`src/rtl/spi_pkg.sv`:
```
// Shared constants for the SPI master engine: FSM encodings, byte width and
// the default sclk half-period.
package spi_pkg;

  localparam int unsigned SPI_BITS    = 8;
  localparam int unsigned DEF_CLK_DIV = 4;

  localparam logic [1:0] ST_IDLE  = 2'd0;
  localparam logic [1:0] ST_LEAD  = 2'd1;
  localparam logic [1:0] ST_SHIFT = 2'd2;
  localparam logic [1:0] ST_TRAIL = 2'd3;

endpackage

```
`src/rtl/spi_sclk_div.sv`:
```
// Half-period timer: emits a one-cycle tick every CLK_DIV enabled cycles and
// restarts from zero whenever enable drops.
module spi_sclk_div
  import spi_pkg::*;
#(
  parameter int unsigned CLK_DIV = DEF_CLK_DIV
) (
  input  logic clk,
  input  logic rst,
  input  logic enable,
  output logic tick
);

  localparam logic [7:0] LAST = 8'(CLK_DIV - 1);

  logic [7:0] cnt;

  always_ff @(posedge clk or negedge rst) begin
    if (!rst) begin
      cnt <= 8'd0;
    end else if (!enable || cnt == LAST) begin
      cnt <= 8'd0;
    end else begin
      cnt <= cnt + 8'd1;
    end
  end

  assign tick = enable && (cnt == LAST);

endmodule

```
`src/rtl/spi_master_engine.sv`:
```
// Byte-wide full-duplex SPI master, MSB first, mode and sclk rate fixed at
// elaboration. Handshake: ready_send is a level request sampled only in IDLE;
// busy is high from the cycle after acceptance until data_out is updated.
module spi_master_engine
  import spi_pkg::*;
#(
  parameter int unsigned CLK_DIV = DEF_CLK_DIV,
  parameter bit          CPOL    = 1'b0,
  parameter bit          CPHA    = 1'b0
) (
  input  logic                clk,
  input  logic                rst,
  input  logic [SPI_BITS-1:0] data_in,
  input  logic                ready_send,
  output logic                busy,
  output logic [SPI_BITS-1:0] data_out,
  output logic                sclk,
  output logic                mosi,
  input  logic                miso,
  output logic                cs_n,
  output logic [1:0]          state
);

  logic [SPI_BITS-1:0] shreg;
  logic                rx_bit;
  logic [3:0]          edge_cnt;
  logic                trailing;
  logic                tick;

  spi_sclk_div #(.CLK_DIV(CLK_DIV)) u_div (
    .clk    (clk),
    .rst    (rst),
    .enable (state != ST_IDLE),
    .tick   (tick)
  );

  always_ff @(posedge clk or negedge rst) begin
    if (!rst) begin
      state    <= ST_IDLE;
      busy     <= 1'b0;
      data_out <= '0;
      sclk     <= CPOL;
      mosi     <= 1'b0;
      cs_n     <= 1'b1;
      shreg    <= '0;
      rx_bit   <= 1'b0;
      edge_cnt <= 4'd0;
      trailing <= 1'b0;
    end else begin
      case (state)
        ST_IDLE: begin
          if (ready_send) begin
            state    <= ST_LEAD;
            shreg    <= data_in;
            busy     <= 1'b1;
            cs_n     <= 1'b0;
            mosi     <= data_in[SPI_BITS-1];
            edge_cnt <= 4'd0;
            trailing <= 1'b0;
          end
        end
        ST_LEAD: begin
          if (tick) state <= ST_SHIFT;
        end
        ST_SHIFT: begin
          if (tick) begin
            sclk     <= ~sclk;
            trailing <= ~trailing;
            edge_cnt <= edge_cnt + 4'd1;
            if (edge_cnt == 4'd15) state <= ST_TRAIL;
            // miso is read here with its pre-edge value; no synchronizer.
            if (!trailing) begin
              if (!CPHA) rx_bit <= miso;
              else       mosi   <= shreg[SPI_BITS-1];
            end else begin
              if (!CPHA) begin
                shreg <= {shreg[SPI_BITS-2:0], rx_bit};
                mosi  <= shreg[SPI_BITS-2];
              end else begin
                shreg <= {shreg[SPI_BITS-2:0], miso};
              end
            end
          end
        end
        ST_TRAIL: begin
          if (tick) begin
            state    <= ST_IDLE;
            busy     <= 1'b0;
            cs_n     <= 1'b1;
            mosi     <= 1'b0;
            data_out <= shreg;
          end
        end
        default: state <= ST_IDLE;
      endcase
    end
  end

endmodule

```
`config.mk`:
```
export PLATFORM = ihp-sg13g2
export DESIGN_NAME = spi_master_engine
export DESIGN_NICKNAME = d
export VERILOG_FILES = /design/src/rtl/spi_pkg.sv /design/src/rtl/spi_sclk_div.sv /design/src/rtl/spi_master_engine.sv
export SDC_FILE = /design/constraint.sdc
export NUM_CORES = 1
export LEC_CHECK = 0
export BUFFER_PORTS_ARGS = -buffer_cell sg13g2_buf_2
export CORE_ASPECT_RATIO = 0.9
export CORE_MARGIN = 20
export CORE_UTILIZATION = 60
export DETAILED_ROUTE_END_ITERATION = 8
export PLACE_DENSITY = 0.91
export SLEW_MARGIN = 40
export SYNTH_ARGS = -nofsm -noshare
export SYNTH_HDL_FRONTEND = slang
export SYNTH_SLANG_ARGS = --single-unit
```
`constraint.sdc`:
```
create_clock -name clk -period 2.26 [get_ports clk]
set_input_delay 0.452 -clock clk [delete_from_list [all_inputs] [get_ports clk]]
set_output_delay 0.452 -clock clk [all_outputs]
set_load 0.01 [all_outputs]
```
# Word-level counts from Yosys, hierarchy flattened
# Cells that the tools add are included.
word_totals:
  ff_bits: 36
  word_cells: 68
  mem_count: 0
  rom_bits: 0
  input_bits: 12
  mem_bits_rw: 0
  latchBits: 0
classes:
  eq_ne: 11
  add_sub_neg: 2
  n_lt_le_gt_ge: 0
  n_bitwise: 2
  multipliers: 0
  div: 0
  n_mux: 26
  reduce_logical: 16
  shifts: 0
op_table:
  columns: ["operator", "count"]
  rows:
  - ["$mux 8", 4]
  - ["$pmux 8 s2", 1]
  - ["$ne 2x2->1 const B", 6]
  - ["$mux 2", 5]
  - ["$reduce_and 5->1", 2]
  - ["$reduce_and 3->1", 3]
  - ["$add 8x1->8 const B", 1]
  - ["$eq 8x2->1 const B", 1]
  - ["$mux 1", 8]
  - ["$mux 4", 2]
  - ["$pmux 2 s4", 1]
  - ["$pmux 4 s2", 1]
  - ["$pmux 1 s2", 3]
  - ["$reduce_bool 2->1", 3]
  - ["$add 4x1->4 const B", 1]
  - ["$eq 2x2->1 const B", 2]
  - ["$eq 4x4->1 const B", 1]
  - ["$reduce_and 2->1", 2]
  - ["$reduce_and 4->1", 1]
  - ["$pmux 1 s3", 1]
  - ["$reduce_bool 3->1", 1]
  - ["$eq 2x1->1 const B", 1]
  - ["$logic_not 2->1", 1]
  - ["$not 1->1", 2]
  - ["3 further kinds", 3]

# Logic depth before layout (Yosys ltp)
# Gate-level depths: netlist of the first run.
depth:
  depth_word: 4
  depth_mapped: 7
  mapped_depth_nobuf: 4

# Hierarchy
# Synthesis of the first run repeated with hierarchy kept, for this count alone.
hier_totals:
  hier_cells: 158
  area_unflattened_um2: 3180.5
modules_own_cells:
  columns: ["module", "n_inst", "area_per_inst_um2", "cells_per_inst"]
  rows:
  - ["spi_master_engine", 1, 2454.7, 119]
  - ["spi_sclk_div", 1, 725.8, 39]

# Least setup slack after synthesis of the first run
# OpenSTA, ideal clock, no wires.
synth_path:
  path_type: "register to register"
  start: "register u_div.cnt[4]"
  end: "register shreg[0]"
  period_less_slack_ps: 1134
  n_path_buf: 2
  path_slack_ps: 1126
  stages_incl_launch_ff: 7
  required_time_ps: 2122
  arrival_time_ps: 996
  setup_ps: 138
  cell_sequence: "dfrbpq_1 or4_1 or4_1 buf_4 and2_1 buf_4 a221oi_1"
synth_via:
  elab_chain_len: 4
synth_rtl:
  columns: ["item", "line_no", "rtl"]
  rows:
  - ["start, declared", "spi_sclk_div.sv:16", "logic [7:0] cnt;"]
  - ["start signal, assigned", "spi_sclk_div.sv:24", "cnt <= cnt + 8'd1;"]
  - ["$eq 8x2->1", "spi_sclk_div.sv:28", "assign tick = enable && (cnt == LAST);"]
  - ["$logic_and 1x1->1", "spi_sclk_div.sv:28", null]
  - ["$ne 2x2->1 (no line)", null, null]
  - ["$reduce_and 4->1 (no line)", null, null]
  - ["end signal, assigned", "spi_master_engine.sv:54", "shreg <= data_in;"]
  - ["end signal, assigned", "spi_master_engine.sv:77", "shreg <= {shreg[SPI_BITS-2:0], rx_bit};"]
  - ["end signal, assigned", "spi_master_engine.sv:80", "shreg <= {shreg[SPI_BITS-2:0], miso};"]
  - ["end, declared", "spi_master_engine.sv:24", "logic [SPI_BITS-1:0] shreg;"]
# No other way between the ends.
# A chain may end at the register's enable or synchronous reset.

# Worst setup path after layout of the first run
layout_path:
  start: "register u_div.cnt[4]"
  end: "register data_out[7]"
layout_via:
  elab_chain_len: 3
layout_rtl:
  columns: ["item", "line_no", "rtl"]
  rows:
  - ["$eq 8x2->1", "spi_sclk_div.sv:28", null]
  - ["$logic_and 1x1->1", "spi_sclk_div.sv:28", null]
  - ["$reduce_and 2->1 (no line)", null, null]
  - ["end signal, assigned", "spi_master_engine.sv:91", "data_out <= shreg;"]
  - ["end, declared", "spi_master_engine.sv:16", "output logic [SPI_BITS-1:0] data_out,"]
# No other way between the ends.

==> reports/qor.txt, run 1 <==
CTS Buf Count = 9
Clk pwr share = 24.3%
Vias/cell = 6.19
slew margin rel. = 90.1%
leak pwr = 0.105 uW
ratio of cells with drive above 1 in the final layout = 17.1%
CTS tree = built
Metal4 GRT Util = 0%
Max Cap Viol = 0
Die Span Y = 108 um
Chip Width = 115 um
Root Driver = buf_4
Worst-path clk slew = 0.04 ns
core area = 0.00481 mm^2
Main synth FF type = dfrbpq_1
top post-synthesis cells by area = dfrbpq_1 (58%), mux2_1 (6.5%), nor2_1 (5.0%)
first-pass GRT wire length = 8240 um
gr usage total = 6.13%
Worst-Skew Late Latency = 0.22 ns
n_taps = 0
combinational share of power = 4.0%
placed cell area = 0.00329 mm^2
Mapped Cells = 164
Die Footprint = 0.0124 mm^2
max-fanout violation count = 0
Layout Skew = 0.00509 ns
Routed WL per cell = 24.9 um
Seq/Total Area, Yosys = 57.7%
Final Hold Violating Endpoints = 0
final setup margin = 0.877 ns
Final Cell Area = 0.00344 mm^2
vias in the first global route = 1,277
Worst R2R Setup Slack = 0.88 ns
sequential fraction of design power = 71.6%
grt ovf = 0
CTS sink count = 36
GP Congestion = 0.492
CP Data Arrival Time = 1.48 ns
Sw Ratio = 14.8%
largest net degree at the start of global routing = 9
final worst path period need = 1.38 ns
H-tree depth = 3
Final period util = 61.2%
RSZ-0062 raised after global routing = false
Initial Util = 63.6%
status = complete, no violations
DP Cell Count = 192
# DRC = 0
Switch Pwr = 180 uW
Max Clk Rate = 0.723 GHz
mean post-synth cell area = 18.7 um^2
antenna violations before repair = 0
setup tns final = 0 ns
CTS max path bufs = 2
CTS Hold Bufs = 0
Worst Path Max Fanout = 7
initial drt markers = 70
DP HPWL = 4130 um
hold crit path type = reg2reg
area delta synth->final = 12.5%
Port Buffer Count = 25
Final ANT Viol Nets = 0
WS Path Type = reg2reg
GRT Metal2 Usage = 18.2%
Post-Syn Nets = 176
Pwr per Cell Area = 352 mW/mm^2
Ys Warns = 1
# diodes = 0
layout net count = 215
io pins = 26
synth unique cells = 27
Seq cells post-synth = 36
Yosys top cell area share = 57.7%
Final Slew Violations = 0
count leader, synth = dfrbpq_1
Worst EP required = 2.36 ns
Critical Path Sink Type = flop
post-CTS setup buffer count = 0
crit path launch type = flop
drt total wl = 5110 um
worst IR drop on VDD = 3180 uV
grt Metal3 use = 8.09%
worst slew pin tran = 0.248 ns
top post-synthesis cells by count = dfrbpq_1 (36), nor2_1 (21), inv_1 (20)
largest area contributor in the netlist = dfrbpq_1
first-pass iteration count of the detailed router = 4
Synth Cell Area = 0.00306 mm^2
Int Pwr = 1030 uW
Site Rows = 17
pre-CTS setup slack = 0.909 ns
Setup Viol. Count Final = 0
busiest grt layer = Metal2
via count = 1,268
non-filler cells, final = 205
post-CTS sizing = 0
## power by group through the flow
stage / clock network [uW] / registers (uW) / logic (uW)
floorplan: 0 / 875 / 21.4
global route: 331 / 868 / 53.7
detailed placement: 0 / 876 / 49.2
CTS: 302 / 867 / 49.5
global placement: 0 / 876 / 46.3
finish: 295 / 867 / 49.0
## worst max-delay path: stages, from the launching register on
cell      delay [ns]
dfrbpq_1        0.22
or4_1           0.27
nor3_2          0.17
nand3_1         0.24
buf_1           0.21
mux2_1          0.17
## cells by family after synthesis
family	after synthesis	synth area share, %
AO/OA/AOI/OAI	21	8.36
XOR/XNOR	9	4.27
buffers and inverters	27	5.81
flip-flops	36	57.7
multiplexers	11	6.52
AND/OR/NAND/NOR	60	17.4
## cells in the final DEF, fill, tap and decap left out, drive strengths merged, types with 2 or more instances in the layout
cell type / netlist / routed
nand2: 10 / 10
a22oi: 4 / 4
nand3: 7 / 7
or4: 3 / 3
nor4: 3 / 3
xnor2: 3 / 3
nor3: 2 / 2
nor2: 21 / 21
buf: 7 / 44
and2: 6 / 6
o21ai: 4 / 4
nand2b: 3 / 3
a221oi: 8 / 8
a21o: 4 / 4
mux2: 11 / 11
xor2: 6 / 6
dfrbpq: 36 / 36
inv: 20 / 24
## path summary, 6_finish.rpt
path | startpoint | end | depth (start not counted)
max | u_div.cnt[4] | data_out[7] | 5
max in group asynchronous | rst | rx_bit | 3
min reg2reg | sclk | sclk | 1
min | sclk | sclk | 1
min in group asynchronous | rst | data_out[3] | 1
max reg2reg | u_div.cnt[4] | data_out[7] | 5
## area by class of cell
class	instances	area, um^2
repair buffers	35	299
fillers	217	1370
inverters	20	109
flip-flops and latches	36	1760
clock inverters	4	21.8
multi-input cells	101	1120
clock buffers	9	131
## routing by layer
layer   wire (um)  part of all wire, %  vias to the layer above
Metal2       3000                   59                      564
Metal5          0                    0                        -
Metal4        217                  4.2                        0
Metal1          -                    -                      666
Metal3       1900                   37                       38
## through the flow
step | utilization (%) | total power, uW | hold slack, ns
6_report | 71.5 | 1210 | 0.285
5_1_grt | 71.5 | 1250 | 0.304
4_1_cts | 71.5 | 1220 | 0.289
3_5_place_dp | 68.4 | 926 | 0.275
3_3_place_gp | 68.4 | 922 | 0.272
2_1_floorplan | - | 896 | 0.277
## registers in the layout, summed over array words and instances (netlist names)
| register | count |
|---|---|
| shreg | 8 |
| data_out | 8 |
| state | 2 |
| u_div.cnt | 8 |
| trailing | 1 |
| rx_bit | 1 |
| mosi | 1 |
| busy | 1 |
| sclk | 1 |
| edge_cnt | 4 |
| cs_n | 1 |
(Power assumes the default switching activity.)
==> run 2: changes to the inputs <==
--- a/config.mk
+++ b/config.mk
@@ -8,9 +8,9 @@
 export BUFFER_PORTS_ARGS = -buffer_cell sg13g2_buf_2
 export CORE_ASPECT_RATIO = 0.9
 export CORE_MARGIN = 20
-export CORE_UTILIZATION = 60
+export CORE_UTILIZATION = 56
 export DETAILED_ROUTE_END_ITERATION = 8
-export PLACE_DENSITY = 0.91
+export PLACE_DENSITY = 0.86
 export SLEW_MARGIN = 40
 export SYNTH_ARGS = -nofsm -noshare
 export SYNTH_HDL_FRONTEND = slang
==> constraint.sdc (replaced) <==
create_clock -name clk -period 1.4 [get_ports clk]
set_input_delay 0.28 -clock clk [delete_from_list [all_inputs] [get_ports clk]]
set_output_delay 0.28 -clock clk [all_outputs]
set_load 0.01 [all_outputs]
==> reports/qor.txt, run 2 (synthesized netlist as in run 1, its figures left out) <==
Setup Viol. Count Final = 0
max-fanout violation count = 0
CP Data Arrival Time = 1.36 ns
Switch Pwr = 300 uW
Final Util = 69.9%
Int Pwr = 1670 uW
max incr delay on CP = 0.28 ns
Initial Util = 61.6%
crit path launch type = flop
Site Rows = 17
Cell Chain, Critical Path = or4_1 > nor3_2 > nand3_1 > buf_2 > mux2_1
worst slew pin tran = 0.266 ns
leak pwr = 0.112 uW
status = complete, no violations
Vias/cell = 6.43
Clk pwr share = 24.6%
antenna violations before repair = 0
biggest regs = data_out x8, shreg x8, u_div.cnt x8
layout net count = 219
H-tree depth = 3
Worst Path Max Fanout = 8
Max Clk Rate = 0.795 GHz
wire length on Metal2 = 3240 um
DP Cell Count = 194
hold crit path type = in2reg
final hold slack = 0.235 ns
ratio of cells with drive above 1 in the final layout = 17.2%
CP Buf/Inv Count = 1
routed wl Metal4 = 199 um
WS Path Type = reg2reg
DP HPWL = 4200 um
Critical Path Sink Type = flop
combinational share of power = 4.2%
Worst EP required = 1.50 ns
commonest non-fill, non-tap cell in the layout = dfrbpq_1
non-filler cells, final = 209
via count = 1,344
setup tns final = 0 ns
first-pass GRT wire length = 9040 um
first-pass iteration count of the detailed router = 4
Worst-path clk slew = 0.04 ns
gr usage total = 6.39%
CTS tree = built
initial drt markers = 68
Final Hold Violating Endpoints = 0
Top delay family on crit path = simple AND/OR/NAND/NOR gates
placed cell area = 0.00331 mm^2
Chip Width = 118 um
Final ANT Viol Nets = 0
crit path max-delay cell type = or4_1
CTS Hold Bufs = 0
CTS Buf Count = 9
Max Cap Viol = 0
io pins = 26
vias in the first global route = 1,362
worst r2r src = u_div.cnt[4]
area delta synth->final = 13.5%
CTS sink count = 36
slew margin rel. = 89.4%
Root Driver = buf_4
Sw Ratio = 15.3%
Port Buffer Count = 25
Layout Skew = 0.00555 ns
# diodes = 0
n_taps = 0
Worst-Skew Late Latency = 0.22 ns
origin of the worst setup path = u_div.cnt[4]
grt ovf = 0
Metal3 wire length = 2130 um
final worst path period need = 1.26 ns
Final Slew Violations = 0
drt total wl = 5560 um
# DRC = 0
worst IR drop on VDD = 3320 uV
Routed WL per cell = 26.6 um
GP Congestion = 0.485
largest net degree at the start of global routing = 9
core area = 0.00497 mm^2
most frequent cells in the layout = dfrbpq_1 (36), buf_2 (26), inv_1 (24)
CTS max path bufs = 2
Die Span Y = 110 um
sequential fraction of design power = 71.2%
Final Cell Area = 0.00347 mm^2
RSZ-0062 raised after global routing = false
Worst Hold Launch = data_in[0]
Final period util = 89.9%
Die Footprint = 0.0130 mm^2
Worst R2R Setup Slack = 0.14 ns
Pwr per Cell Area = 566 mW/mm^2
[run 2: worst paths after layout]
kind                                to  cells past startpoint
min in group asynchronous     shreg[6]                      1
max reg2reg                data_out[3]                      5
max                        data_out[3]                      5
min                           shreg[0]                      3
max in group asynchronous  data_out[6]                      3
min reg2reg                       sclk                      1
[run 2: what timing repair did]
item	CTS	global route
setup endpoints to repair	0	6
resized for setup	0	0
hold endpoints to repair	0	0
setup buffers	0	2
[run 2: power groups by stage]
stage	registers, uW	logic (uW)	clock network (uW)
floorplan	1410	34.5	0
global placement	1410	76.4	0
detailed placement	1410	81.4	0
CTS	1400	81.7	492
global route	1400	89.4	527
finish	1400	82.0	484
[run 2: area by class of cell]
cell class                      instances  area (um^2)
Sequential cell                        36         1760
Fill cell                             228         1490
Multi-Input combinational cell        101         1120
Timing Repair Buffer                   39          330
Clock buffer                            9          131
Inverter                               20          109
Clock inverter                          4         21.8
[run 2: routing by layer]
metal   track usage [%]  part of all wire (%)
Metal2             18.0                    58
Metal5                0                     0
Metal4           0.0364                   3.6
Metal3             8.71                    38
[run 2: stage by stage]
| step | worst slack (ns) | power (uW) |
|---|---|---|
| after CTS | 0.0712 | 1970 |
| after detailed placement | 0.0994 | 1500 |
| after floorplan | 0.266 | 1450 |
| final | 0.142 | 1970 |
| after global routing | 0.0470 | 2020 |
| after global placement | 0.176 | 1490 |
[run 2: worst min-delay path, cell delays in order]
cell,delay (ns)
buf_2,0.06
inv_1,0.03
a221oi_1,0.06
==> run 3: changes to the inputs <==
==> constraint.sdc (replaced) <==
create_clock -name clk -period 1.4 [get_ports clk]
set_input_delay 0.14 -clock clk [delete_from_list [all_inputs] [get_ports clk]]
set_output_delay 0.14 -clock clk [all_outputs]
set_load 0.01 [all_outputs]
==> reports/qor.txt, run 3 (synthesized netlist as in run 1, its figures left out) <==
status = complete, no violations
wire length on Metal2 = 3120 um
pre-CTS setup slack = 0.0825 ns
RSZ-0062 raised after global routing = false
routed wl Metal4 = 210 um
biggest regs = data_out x8, shreg x8, u_div.cnt x8
worst r2r src = u_div.cnt[4]
most frequent cells in the layout = dfrbpq_1 (36), buf_2 (28), inv_1 (24)
worst slew pin tran = 0.253 ns
first-pass GRT wire length = 8620 um
WS Path Type = reg2reg
H-tree depth = 3
Die Span Y = 110 um
Die Footprint = 0.0130 mm^2
Layout Skew = 0.00318 ns
GP Congestion = 0.487
worst IR drop on VDD = 4600 uV
Min-Delay Path Depth = 3
initial drt markers = 73
Root Driver = buf_4
Final Hold Violating Endpoints = 0
Worst Hold Launch = data_in[3]
io pins = 26
Seq. cell area = 0.00176 mm^2
Worst R2R Setup Slack = 0.09 ns
ratio of cells with drive above 1 in the final layout = 18.4%
CTS max path bufs = 2
drt total wl = 5460 um
setup tns final = 0 ns
Max Clk Rate = 0.765 GHz
Initial Util = 61.6%
Worst-path clk slew = 0.04 ns
area delta synth->final = 13.2%
vias in the first global route = 1,294
Final period util = 93.4%
CTS Buf Count = 9
R2R depth = 5
Routed WL per cell = 26.4 um
Critical Path Sink Type = flop
antenna violations before repair = 0
CTS tree = built
Metal3 wire length = 2130 um
slew margin rel. = 89.9%
Vias/cell = 6.25
Pwr Total = 1960 uW
Site Rows = 17
Chip Width = 118 um
# diodes = 0
Max Cap Viol = 0
CP Data Arrival Time = 1.41 ns
area of the multi-input gates = 0.00112 mm^2
max-fanout violation count = 0
DP HPWL = 4230 um
Final Util = 69.7%
core area = 0.00497 mm^2
Final Slew Violations = 0
hold crit path type = in2reg
fill count = 222
Worst-Skew Late Latency = 0.22 ns
CTS Hold Bufs = 0
gr usage total = 6.12%
Worst Path Max Fanout = 8
layout net count = 217
final setup margin = 0.0920 ns
n_taps = 0
first-pass iteration count of the detailed router = 4
worst hold path endpoint = shreg[3]
Port Buffer Count = 25
Setup Viol. Count Final = 0
# DRC = 0
Worst EP required = 1.50 ns
largest net degree at the start of global routing = 9
final worst path period need = 1.31 ns
reg-to-reg endpoint = data_out[4]
leak pwr = 0.115 uW
commonest non-fill, non-tap cell in the layout = dfrbpq_1
Final ANT Viol Nets = 0
crit path launch type = flop
Pwr per Cell Area = 567 mW/mm^2
CTS sink count = 36
via count = 1,294
grt ovf = 0
==> run 3: cell types whose count changed in the layout (fill, tap and decap cells not counted), sizes merged <==
cell	before	now
buf	48	46
==> run 3: worst max path at each step <==
stage | from | to | cells after the start
after floorplan | u_div.cnt[4] | shreg[0] | 6
after global placement | u_div.cnt[4] | data_out[3] | 5
after detailed placement | u_div.cnt[4] | data_out[5] | 5
after CTS | u_div.cnt[4] | data_out[4] | 5
after global routing | u_div.cnt[4] | data_out[4] | 5
final | u_div.cnt[4] | data_out[4] | 5
==> run 3: area by class of cell <==
type / count / area share, %
flip-flops and latches: 36 / 50.9
repair buffers: 37 / 9.22
clock buffers: 9 / 3.77
clock inverters: 4 / 0.629
inverters: 20 / 3.14
multi-input cells: 101 / 32.3
==> run 3: routing by layer <==
layer | track usage [%] | part of all wire [%] | up-vias
Metal2 | 17.3 | 57 | 577
Metal4 | 0 | 3.8 | 0
Metal1 | - | - | 672
Metal5 | 0 | 0 | -
Metal3 | 8.32 | 39 | 45
==> run 3: stage by stage <==
| step | area, um^2 | hold WS, ns | cells |
|---|---|---|---|
| after floorplan | 3060 | 0.237 | 164 |
| after global placement | 3300 | 0.271 | 193 |
| after detailed placement | 3300 | 0.271 | 193 |
| after CTS | 3450 | 0.0846 | 206 |
| after global routing | 3460 | 0.0710 | 207 |
| final | 3460 | 0.0936 | 207 |
==> run 3: repair_timing <==
action,4_1_cts,5_1_grt
endpoints found under the setup margin,0,5
resized for setup,0,0
setup buffers,0,1
==> run 3: where the power goes <==
group	internal, uW	total, uW	switching (uW)
sequential	1390	1400	14.0
clock	244	482	238
combinational	35.8	80.1	44.3
total	1670	1960	296
==> run 3: worst max-delay path, cell delays in order, from the launching register on <==
cell	delay (ns)
dfrbpq_1	0.22
or4_1	0.28
nor3_2	0.18
nand3_1	0.17
buf_2	0.18
mux2_1	0.16
